--- config.mk ---
export PLATFORM = ihp-sg13g2
export DESIGN_NAME = alu_instr_sequencer
export DESIGN_NICKNAME = d
export VERILOG_FILES = /design/src/rtl/alu_instr_sequencer.sv
export SDC_FILE = /design/constraint.sdc
export NUM_CORES = 1
export LEC_CHECK = 0
export CORE_MARGIN = 22
export CORE_UTILIZATION = 40
export DETAILED_ROUTE_END_ITERATION = 10
export DONT_BUFFER_PORTS = 1
export SLEW_MARGIN = 20
export SYNTH_ARGS = -nofsm -noshare
export SYNTH_HDL_FRONTEND = slang
export SYNTH_SLANG_ARGS = --single-unit
--- constraint.sdc ---
create_clock -name Clock -period 3.1 [get_ports Clock]
set_input_delay 0.465 -clock Clock [delete_from_list [all_inputs] [get_ports Clock]]
set_output_delay 0.465 -clock Clock [all_outputs]
set_load 0.005 [all_outputs]
--- src/rtl/alu_instr_sequencer.sv ---
// Control-step sequencer for one register-register ALU instruction:
// fetch (T0-T2), decode (T3), execute/write-back (T4-T6), with start/done handshake.
module alu_instr_sequencer #(
  parameter int unsigned DATA_W   = 32,
  parameter int unsigned NUM_REGS = 16
) (
  input  logic                Clock,
  input  logic                Clear,
  input  logic                start,
  input  logic                mem_ready,
  input  logic [DATA_W-1:0]   IR,
  output logic                out_PC,
  output logic                out_Z_LO,
  output logic                out_Z_HI,
  output logic                out_MDR,
  output logic                MAR_in,
  output logic                PC_in,
  output logic                MDR_in,
  output logic                IR_in,
  output logic                Y_in,
  output logic                Z_in,
  output logic                HI_in,
  output logic                LO_in,
  output logic                IncPC,
  output logic                Read,
  output logic [NUM_REGS-1:0] reg_out,
  output logic [NUM_REGS-1:0] reg_in,
  output logic [4:0]          alu_op,
  output logic                busy,
  output logic                done,
  output logic                illegal
);

  localparam int unsigned OP_W = 5;
  localparam int unsigned RF_W = 4;

  typedef enum logic [3:0] {
    S_IDLE, S_T0, S_T1, S_T2, S_T3, S_T4, S_T5, S_T6, S_ERR
  } state_t;

  typedef enum logic [1:0] {
    C_BIN, C_HL, C_UN, C_ILL
  } op_class_t;

  state_t state, state_nxt;

  logic [OP_W-1:0] op_q;
  logic [RF_W-1:0] ra_q, rb_q, rc_q;

  logic [OP_W-1:0] ir_op;
  logic [RF_W-1:0] ir_ra, ir_rb, ir_rc;
  op_class_t       ir_class, q_class;
  logic            ir_legal;
  logic            ir_unused;

  function automatic op_class_t classify(input logic [OP_W-1:0] op);
    case (op)
      5'd3, 5'd4, 5'd5, 5'd6, 5'd7, 5'd8, 5'd9, 5'd10, 5'd11: return C_BIN;
      5'd15, 5'd16:                                           return C_HL;
      5'd17, 5'd18:                                           return C_UN;
      default:                                                return C_ILL;
    endcase
  endfunction

  // One-hot register select; fields beyond NUM_REGS select nothing.
  function automatic logic [NUM_REGS-1:0] reg_sel(input logic [RF_W-1:0] idx);
    logic [NUM_REGS-1:0] r;
    for (int i = 0; i < int'(NUM_REGS); i++) begin
      r[i] = (idx == RF_W'(i));
    end
    return r;
  endfunction

  function automatic logic reg_ok(input logic [RF_W-1:0] idx);
    return {1'b0, idx} < 5'(NUM_REGS);
  endfunction

  assign ir_op     = IR[31:27];
  assign ir_ra     = IR[26:23];
  assign ir_rb     = IR[22:19];
  assign ir_rc     = IR[18:15];
  assign ir_unused = ^IR;
  assign ir_class  = classify(ir_op);
  assign q_class   = classify(op_q);

  // Rc is only consulted by binary ops; every class uses Ra and Rb.
  assign ir_legal = (ir_class != C_ILL) && reg_ok(ir_ra) && reg_ok(ir_rb) &&
                    ((ir_class != C_BIN) || reg_ok(ir_rc));

  always_ff @(posedge Clock) begin
    if (!Clear) begin
      state <= S_IDLE;
      op_q  <= '0;
      ra_q  <= '0;
      rb_q  <= '0;
      rc_q  <= '0;
    end else begin
      state <= state_nxt;
      if (state == S_T3) begin
        op_q <= ir_op;
        ra_q <= ir_ra;
        rb_q <= ir_rb;
        rc_q <= ir_rc;
      end
    end
  end

  always_comb begin
    state_nxt = state;
    out_PC    = 1'b0;
    out_Z_LO  = 1'b0;
    out_Z_HI  = 1'b0;
    out_MDR   = 1'b0;
    MAR_in    = 1'b0;
    PC_in     = 1'b0;
    MDR_in    = 1'b0;
    IR_in     = 1'b0;
    Y_in      = 1'b0;
    Z_in      = 1'b0;
    HI_in     = 1'b0;
    LO_in     = 1'b0;
    IncPC     = 1'b0;
    Read      = 1'b0;
    reg_out   = '0;
    reg_in    = '0;
    alu_op    = '0;
    busy      = (state != S_IDLE);
    done      = 1'b0;
    illegal   = 1'b0;

    case (state)
      S_IDLE: if (start) state_nxt = S_T0;
      S_T0: begin
        out_PC    = 1'b1;
        MAR_in    = 1'b1;
        IncPC     = 1'b1;
        Z_in      = 1'b1;
        state_nxt = S_T1;
      end
      S_T1: begin
        out_Z_LO = 1'b1;
        PC_in    = 1'b1;
        Read     = 1'b1;
        MDR_in   = 1'b1;
        if (mem_ready) state_nxt = S_T2;
      end
      S_T2: begin
        out_MDR   = 1'b1;
        IR_in     = 1'b1;
        state_nxt = S_T3;
      end
      // Decode straight from IR; the fields are captured on the way out.
      S_T3: begin
        case (ir_class)
          C_BIN: begin
            reg_out = reg_sel(ir_rb);
            Y_in    = 1'b1;
          end
          C_HL: begin
            reg_out = reg_sel(ir_ra);
            Y_in    = 1'b1;
          end
          default: ;
        endcase
        state_nxt = ir_legal ? S_T4 : S_ERR;
      end
      S_T4: begin
        alu_op    = op_q;
        Z_in      = 1'b1;
        reg_out   = (q_class == C_BIN) ? reg_sel(rc_q) : reg_sel(rb_q);
        state_nxt = S_T5;
      end
      S_T5: begin
        out_Z_LO = 1'b1;
        if (q_class == C_HL) begin
          LO_in     = 1'b1;
          state_nxt = S_T6;
        end else begin
          reg_in    = reg_sel(ra_q);
          done      = 1'b1;
          state_nxt = S_IDLE;
        end
      end
      S_T6: begin
        out_Z_HI  = 1'b1;
        HI_in     = 1'b1;
        done      = 1'b1;
        state_nxt = S_IDLE;
      end
      S_ERR: begin
        illegal   = 1'b1;
        state_nxt = S_IDLE;
      end
      default: state_nxt = S_IDLE;
    endcase
  end

endmodule

# Yosys cells after proc, flatten, opt, wreduce, memory -nomap -nowiden
# Memory sizes are Yosys's and may differ from the RTL's. A register that Yosys moved wholly into a read port is not among the register bits.
# Index checks and enable logic that the tools add are counted.
# W data, S select, Z words.
dict set report totals {
  in_bits 36
  register_bits 21
  wordCells 134
  mem_count 2
  romBits 128
}
dict set report op_classes {
  n_eq_ne 88
  reduce_logical 13
  mux 26
}
# name words width rd rd_clocked_by_memory_dff wr line
set memory_table {}
lappend memory_table {{(name not given)} 32 2 1 1 0 57} ;# case (op)
lappend memory_table {{(name not given)} 32 2 1 0 0 57}
# op n
set ops {}
lappend ops {{$eq A4 B4 Y1 const B} 41}
lappend ops {{$eq A4 B3 Y1 const B} 24}
lappend ops {{$pmux W16 S2} 2}
lappend ops {{$eq A4 B2 Y1 const B} 12}
lappend ops {{$mux W16} 3}
lappend ops {{$pmux W4 S7} 1}
lappend ops {{$eq A4 B1 Y1 const B} 6}
lappend ops {{$logic_not A4 Y1} 6}
lappend ops {{$mux W5} 3}
lappend ops {{$mux W1} 12}
lappend ops {{$mux W4} 3}
lappend ops {{$ne A2 B2 Y1 const B} 3}
lappend ops {{$reduce_or A2 Y1} 3}
lappend ops {{$eq A2 B1 Y1 const B} 2}
lappend ops {{$logic_not A2 Y1} 2}
lappend ops {{$reduce_bool A4 Y1} 1}
lappend ops {{$mux W3} 1}
lappend ops {{$pmux W1 S2} 1}
lappend ops {{$reduce_and A2 Y1} 1}

# Longest topological paths before layout
# Gate-level depths: netlist (run 1).
# An unclocked memory read counts as a cell.
dict set report logic_depth {
  depth_word 5
  mapped_depth 7
}

# Worst setup path before layout (run 1)
# Ideal clock, no wire load.
dict set report synth_timing {
  path_type {input -> output}
  startpoint {in IR[30]}
  endpoint {out reg_out[13]}
  arrival_time_ns 1.114
  n_path_buf 0
  cell_stages 5
  path_slack_ns 1.521
  required_ns 2.635
  path_cell_list {nor2b_1 > nand3_1 > nand2_1 > nand4_1 > o21ai_1}
}
dict set report synth_between {
  elab_chain_len 4
  elab_cells_between_ends 5
}
# item line
set synth_lines {}
lappend synth_lines {{from (decl)} 11} ;# input logic [DATA_W-1:0] IR,
lappend synth_lines {{$mem_v2 Z32 W2 *} --}
lappend synth_lines {{$eq A2 B1 Y1 / $logic_not A2 Y1 (equally long branches)} 154} ;# case (ir_class)
lappend synth_lines {{$pmux W16 S2 *} 154}
lappend synth_lines {{$pmux W16 S2 *} 131} ;# case (state)
lappend synth_lines {{to (decl)} 26} ;# output logic [NUM_REGS-1:0] reg_out,
# Mark *: on every way between the ends. The rest lies on a longest branch, timed or not.

# Final worst setup path (run 1)
dict set report layout_timing {
  startpoint {reg state[2]}
  endpoint {out reg_out[1]}
}
dict set report layout_between {
  elab_chain_len 2
  elab_cells_between_ends 3
}
# item line
set layout_lines {}
lappend layout_lines {{from (decl)} 45} ;# state_t state, state_nxt;
lappend layout_lines {{from (signal assigned)} 98} ;# state <= state_nxt;
lappend layout_lines {{$eq A4 B3 Y1} 131}
lappend layout_lines {{$pmux W16 S2 *} 131}
# Marked as above.

==> flow_summary.ini, run 1 <==
[run_status]
run_status = finished clean

[setup_path]
max_stage_delay_ns = 0.23
required_ns = 2.63
path_max_fanout = 8
path_cells = nor2b_2 -> buf_1 -> nand2_2 -> buf_1 -> nor4_2 -> a22oi_1 -> o21ai_1
cp.depth = 7
critPathMostFrequentCell = buf_1
cp.buffers_inverters = 2
cp_slowest_cell = dfrbpq_1
end_kind = output port
worst-r2r-cell-count = 7
crit_type = reg2out
arrival_ns = 1.46
crit_family = simple AND/OR/NAND/NOR gates
cp-start-kind = register

[clocking]
cts_tree = done
cts_buffer_depth = 2
clkTransAtPathRegs_ns = 0.04
cts_hold_buf = 0
cts_setup_buffers = 0
clk_latency_ns = 0.19
htreeDepth = 2
clock_sinks = 23
cts_buffers = 5
cts_root_buf = buf_4
cts_resized = 0

[placed_design]
port_buffers = 0
place.gp.congestion = 0.595
hpwl_um = 7190
placedCellCount = 322

[route]
ant_nets = 0
vias = 2045
drt_wl_total_um = 8650
viasPerCell = 6.23
wire_per_inst_um = 26.4
drt_iter0_drc = 88
firstDrtPassIters = 4
route.detailed.drc = 0

[finish]
areaGrowthSynthToFinish_pct = 3.89
fin_util = 0.425
n_antenna_cell = 0
drive_above_1_share = 0.0335
nets = 365
final_cells = 328

[grt]
grt-busiest-layer = Metal2
grt-ovfl-total = 0
use_metal3 = 0.0965
grt_pass1_vias = 2045
grt_use_metal2 = 0.151
grt_start_max_net_pins = 11
grt_pass1_wl_um = 13100
grt_util_metal4 = 0
grt_usage = 0.0602
antenna_found_initial = 0

[yosys]
synth_top_area_share = 0.306
post_synth.cell_area_avg_um2 = 12.0
synth.most_common_cell = nand2_1
synth_top_flop_cell = dfrbpq_1
syn_inst = 307
syn_area_um2 = 3690
synth-seq-cells = 23
synth_top_area_cell = dfrbpq_1
synth_cell_types = 31
yosys-top-cells-area = dfrbpq_1 (31%), nand2_1 (11%), a21oi_1 (7.6%)
ys_warn_count = 1
ys_seq_area_frac = 0.306
ys_top_cells_by_count = nand2_1 (57), nor2_1 (34), a21oi_1 (31)

[floorplanning]
row_count = 25
boundaryPins = 90
taps = 0
die_x_um = 140
initial_utilization = 0.409
die-area_um2 = 19600
die_h_um = 140
core_um2 = 9030

[power_and_ir_drop]
p_leak_uw = 0.327
power_uw = 601
power_density_nw_per_um2 = 157
pwr-share-clk = 0.206
p_seq_frac = 0.688
ir_worst_vdd_mv = 1.59
p_comb_frac = 0.105
power.switching_uw = 112
internal_power_uw = 488
switching_share = 0.186

[sta]
finalSetupViolations = 0
slew_viol_final = 0
max-slew-margin-rel = 0.842
period_share = 0.621
hold_viol_final = 0
timing.final.crit_period_ns = 1.93
fmax_mhz = 519
drv_fanout = 0
tightest_slew_ns = 0.395
holdWs_ns = 0.335
finalSetupTns_ns = 0
fin_skew_ns = 0.00508
rsz0062_at_grt = false

[flow_run]
maxCapViolations = 0

[worst_hold_path]
hold-path-cell-count = 2
hp-class = reg2reg
[final timing paths]
path             from  slack (ns)          to
max          state[2]        1.17  reg_out[1]
min           rb_q[3]        0.34     rb_q[3]
max reg2reg  state[2]        1.51  q_class[1]
min reg2reg   rb_q[3]        0.34     rb_q[3]
[routing by layer]
layer	routed length, um	up-vias
Metal1	-	1088
Metal2	4460	925
Metal3	4040	32
Metal4	143	0
Metal5	0	-
[flip-flops by register name (all words and copies together) (netlist names)]
register  count
op_q          5
q_class       2
ra_q          4
rb_q          4
rc_q          4
state         4
[cell type report]
class	count	area (um^2)
fillers	601	5190
multi-input cells	253	2320
flip-flops and latches	23	1130
tie cells	23	167
clock buffers	5	72.6
repair buffers	10	72.6
inverters	13	70.8
clock inverters	1	5.44
[cells in the final DEF (no fill, tap or decap), types with 8 or more instances in the layout]
cell and instances:
nor2_1 34, a22oi_1 14, a21oi_1 31, nand4_1 8, nor3_1 10, dfrbpq_1 23, and2_1 8, tiehi 23
nand2b_1 14, nand2_1 57, buf_1 10, inv_1 14, nand3_1 9, nor2b_1 11, o21ai_1 21
[per-stage QoR]
stage	instance area [um^2]	setup slack, ns
2_1_floorplan	3850	1.52
3_5_place_dp	3750	1.32
6_report	3830	1.17
5_1_grt	3830	1.04
4_1_cts	3830	1.16
3_3_place_gp	3750	1.33
[tightest hold or removal path: cells and delay by family, from the launching register on]
family             cells  cell delay, ns
and+or+nand+nor        1            0.04
AOI/OAI and AO/OA      1            0.06
DFF                    1            0.20
[power groups by stage]
stage	Sequential (uW)	Combinational (uW)	Clock, uW
6_report	414	63.3	124
5_1_grt	414	71.7	139
4_1_cts	413	63.4	129
3_5_place_dp	419	63.0	0
3_3_place_gp	418	62.3	0
2_1_floorplan	417	59.2	0
[logic make-up (layout without fill, tap and decap cells)]
logic type	after synthesis	in the layout	synth area share
flip-flops	23	23	0.306
AND/OR/NAND/NOR	175	175	0.408
XOR/XNOR	2	2	0.00787
buffers and inverters	30	29	0.0644
other	1	23	0.00197
multiplexers	5	5	0.0246
AO/OA/AOI/OAI	71	71	0.187
(Power assumes the default switching activity.)
==> run 2: changes to the inputs <==
==> constraint.sdc (replaced) <==
create_clock -name Clock -period 1.6 [get_ports Clock]
set_input_delay 0.24 -clock Clock [delete_from_list [all_inputs] [get_ports Clock]]
set_output_delay 0.24 -clock Clock [all_outputs]
set_load 0.005 [all_outputs]
==> run 2 against run 1 <==
Effect of this change: largest power group unchanged; largest cell class unchanged; wire length up 1.7%; hold slack got worse by 0.20 ns; total power is 94% higher; sequential cell count stayed put.
==> flow_summary.ini, run 2 (synthesized netlist as in run 1, its figures left out) <==
[run_status]
run_status = finished clean

[setup_path]
r2r_slack_ns = 0.12
cp-start-kind = register
worst-r2r-cell-count = 9
end_kind = output port
reg2reg_from = state[3]
crit_type = reg2out
path_max_fanout = 6
required_ns = 1.36
arrival_ns = 1.27
reg2reg_to = q_class[0]

[power_and_ir_drop]
p_leak_uw = 0.325
pwr-share-clk = 0.204
power_density_nw_per_um2 = 297
power.switching_uw = 219
internal_power_uw = 948
p_comb_frac = 0.108
ir_worst_vdd_mv = 2.23
p_seq_frac = 0.688
switching_share = 0.187

[finish]
design_area_um2 = 3930
largest_reg_flops = 5
fin_util = 0.436
final_cell_mix = nand2_1 (57), nor2_1 (34), a21oi_1 (31), tiehi (23), dfrbpq_1 (22)
n_antenna_cell = 0
final_common_cell = nand2_1
drive_above_1_share = 0.0597
final_cells = 335
regMostFlops = op_q
nets = 372
areaGrowthSynthToFinish_pct = 6.64

[sta]
slew_viol_final = 0
max-slew-margin-rel = 0.865
holdWs_ns = 0.139
fin_skew_ns = 0.00365
finalSetupViolations = 0
drv_fanout = 0
hold_viol_final = 0
fmax_mhz = 664
tightest_slew_ns = 0.338
finalSetupTns_ns = 0
timing.final.crit_period_ns = 1.51
period_share = 0.941
rsz0062_at_grt = false

[placed_design]
hpwl_um = 7390
port_buffers = 0
placedCellCount = 324
dpl-instance-area_um2 = 3770
place.gp.congestion = 0.592

[route]
ant_nets = 0
drt_wl_total_um = 8800
route.detailed.drc = 0
viasPerCell = 6.52
drt_iter0_drc = 151
vias = 2185
wire_per_inst_um = 26.3
firstDrtPassIters = 5

[clocking]
clock_sinks = 23
cts_buffers = 5
cts_tree = done
clkTransAtPathRegs_ns = 0.04
clk_latency_ns = 0.19
cts_buffer_depth = 2
cts_root_buf = buf_4
htreeDepth = 2
cts_hold_buf = 0

[grt]
grt_pass1_vias = 2052
grt_usage = 0.0605
grt_pass1_wl_um = 13300
grt_start_max_net_pins = 11
antenna_found_initial = 0
grt-ovfl-total = 0

[floorplanning]
core_um2 = 9030
die_x_um = 140
die_h_um = 140
die-area_um2 = 19600
taps = 0
boundaryPins = 90
initial_utilization = 0.409
row_count = 25

[worst_hold_path]
hp-class = in2reg
worstHoldStart = Clear
hold-path-cell-count = 2
hold-path-endpoint = state[1]

[flow_run]
maxCapViolations = 0
run 2: cell types whose count changed in the layout (fill, tap and decap cells not counted), sizes merged:
cell,change
buf,+7
run 2: power groups by stage:
stage               Combinational, uW  Clock [uW]  Sequential, uW
finish                            126         238             802
global route                      141         273             802
CTS                               123         249             801
detailed placement                123           0             812
global placement                  121           0             812
floorplan                         115           0             808
run 2: area by class of cell:
type / instances / area [um^2]
fill: 587 / 5090
multi-input combinational: 253 / 2350
sequential: 23 / 1130
tie: 23 / 167
timing repair buffer: 17 / 142
clock buffer: 5 / 72.6
inverter: 13 / 70.8
clock inverter: 1 / 5.44
run 2: worst max-delay path by stage:
stage | from | endpoint | slack, ns | depth (start not counted)
floorplan | state[2] | reg_out[13] | 0.39 | 5
global placement | state[2] | reg_out[3] | 0.20 | 5
detailed placement | state[2] | reg_out[5] | 0.17 | 5
CTS | state[2] | reg_out[10] | 0.03 | 5
global route | state[1] | reg_out[4] | 0.004 | 6
finish | state[2] | reg_out[1] | 0.09 | 7
run 2: through the flow:
step	worst slack (ns)	total power, uW
floorplan	0.393	923
global placement	0.195	932
detailed placement	0.171	934
CTS	0.0277	1170
global route	0.00387	1220
finish	0.0938	1170
run 2: layer usage:
layer   vias to the layer above  GRT usage  wire length (um)
Metal2                     1028      0.152              4510
Metal1                     1107          -                 -
Metal4                        2          0               189
Metal5                        -          0                11
Metal3                       48     0.0969              4080
run 2: worst max-delay path, cell delays in order, from the launching register on:
cell	delay, ns
dfrbpq_2	0.22
nor2b_2	0.15
buf_1	0.10
buf_2	0.10
and2_2	0.13
nand4_1	0.11
buf_4	0.11
o21ai_1	0.15
run 2: repair_timing:
| action | CTS | global route |
|---|---|---|
| resized for setup | 0 | 6 |
| pin swaps | 2 | 1 |
| endpoints found under the setup margin | 8 | 18 |
| setup buffers | 2 | 3 |
==> run 3: changes to the inputs <==
--- a/config.mk
+++ b/config.mk
@@ -7,6 +7,7 @@
 export LEC_CHECK = 0
 export CORE_MARGIN = 22
 export CORE_UTILIZATION = 40
+export CTS_BUF_LIST = sg13g2_buf_8
 export DETAILED_ROUTE_END_ITERATION = 10
 export DONT_BUFFER_PORTS = 1
 export SLEW_MARGIN = 20
==> run 3 against run 2 <==
Effect of this change: clock skew is 0.0020 ns lower; cell count is 0.90% lower; via count is 0.82% lower; largest cell class unchanged.
==> flow_summary.ini, run 3 (synthesized netlist as in run 1, its figures left out) <==
[clocking]
clk_latency_ns = 0.14
htreeDepth = 2
cts_tree = done
cts_buffer_depth = 2
clkTransAtPathRegs_ns = 0.03
clock_sinks = 23
cts_root_buf = buf_8
cts_hold_buf = 0
cts_buffers = 5

[route]
drt_iter0_drc = 128
route.detailed.drc = 0
viasPerCell = 6.53
ant_nets = 0
wire_per_inst_um = 26.4
vias = 2167
drt_wl_total_um = 8780
firstDrtPassIters = 4

[setup_path]
cp.depth = 6
cp-start-kind = register
cp.buffers_inverters = 2
r2r_slack_ns = 0.18
required_ns = 1.36
reg2reg_from = state[2]
path_max_fanout = 7
reg2reg_to = q_class[0]
cp_slowest_cell = dfrbpq_1
crit_family = simple AND/OR/NAND/NOR gates
path_cells = nor2b_2 -> buf_1 -> and2_2 -> nand4_1 -> buf_4 -> o21ai_1
max_stage_delay_ns = 0.23
worst-r2r-cell-count = 7
arrival_ns = 1.24
crit_type = reg2out
end_kind = output port

[finish]
n_antenna_cell = 0
final_common_cell = nand2_1
largest_reg_flops = 5
areaGrowthSynthToFinish_pct = 7.08
drive_above_1_share = 0.0482
regMostFlops = op_q
final_cell_mix = nand2_1 (57), nor2_1 (34), a21oi_1 (31), dfrbpq_1 (23), tiehi (23)
final_cells = 332
nets = 369

[grt]
grt_pass1_wl_um = 13300
antenna_found_initial = 0
grt_start_max_net_pins = 11
grt-ovfl-total = 0
grt_pass1_vias = 2051
grt_usage = 0.0604

[sta]
finalSetupViolations = 0
rsz0062_at_grt = false
holdWs_ns = 0.191
fmax_mhz = 675
timing.final.ws_setup_ns = 0.118
finalSetupTns_ns = 0
max-slew-margin-rel = 0.864
drv_fanout = 0
period_share = 0.927
tightest_slew_ns = 0.341
hold_viol_final = 0
slew_viol_final = 0
timing.final.crit_period_ns = 1.48
fin_skew_ns = 0.00162

[placed_design]
dpl_worst_slack_ns = 0.171
placedCellCount = 324
port_buffers = 0
place.gp.congestion = 0.592
hpwl_um = 7390

[worst_hold_path]
hold-path-cell-count = 2
hold-path-endpoint = state[1]
worstHoldStart = Clear
hp-class = in2reg

[floorplanning]
die_x_um = 140
initial_utilization = 0.409
boundaryPins = 90
die-area_um2 = 19600
taps = 0
row_count = 25
die_h_um = 140
core_um2 = 9030

[power_and_ir_drop]
power_density_nw_per_um2 = 330
ir_worst_vdd_mv = 2.82
p_leak_uw = 0.326
power_uw = 1300

[run_status]
run_status = finished clean

[flow_run]
maxCapViolations = 0
run 3: changes by cell type in the layout (fill, tap and decap cells not counted):
cell,before,now
or2_2,1,0
or2_1,5,6
buf_4,7,2
dfrbpq_1,22,23
buf_8,0,5
buf_1,13,12
dfrbpq_2,1,0
buf_2,2,0
run 3: repair_timing:
item | CTS | global route
endpoints found under the setup margin | 0 | 12
setup buffers | 0 | 2
resized for setup | 0 | 3
run 3: layout make-up:
type,count,area (um^2)
Clock buffer,5,118
Clock inverter,1,5.44
Multi-Input combinational cell,253,2350
Inverter,13,70.8
Sequential cell,23,1130
Fill cell,583,5080
Tie cell,23,167
Timing Repair Buffer,14,116
run 3: report_power, final:
group          internal [uW]  switching [uW]
Clock                    232             140
Sequential               793            12.4
Combinational           40.1            84.6
run 3: worst max-delay path by stage:
stage,from,endpoint
2_1_floorplan,state[2],reg_out[13]
3_3_place_gp,state[2],reg_out[3]
3_5_place_dp,state[2],reg_out[5]
4_1_cts,state[2],reg_out[1]
5_1_grt,state[2],reg_in[0]
6_report,state[2],reg_out[13]
run 3: per-layer routing:
layer / vias to the layer above / wire, um / global-route usage
Metal1: 1103 / - / -
Metal2: 1015 / 4560 / 0.152
Metal3: 49 / 4090 / 0.0967
Metal4: 0 / 130 / 0
Metal5: - / 0 / 0
run 3: worst reg2reg max path, stage by stage, from the launching register on:
cell      delay, ns
dfrbpq_1       0.23
nor2b_2        0.19
buf_1          0.15
and2_2         0.16
buf_1          0.14
o21ai_1        0.10
or2_1          0.11
a221oi_1       0.17
run 3: metrics by stage:
| stage | instance area (um^2) | utilization |
|---|---|---|
| after detailed placement | 3770 | 0.417 |
| final | 3950 | 0.438 |
| after global placement | 3770 | 0.417 |
| after CTS | 3890 | 0.431 |
| after global routing | 3950 | 0.438 |
| after floorplan | 3850 | - |
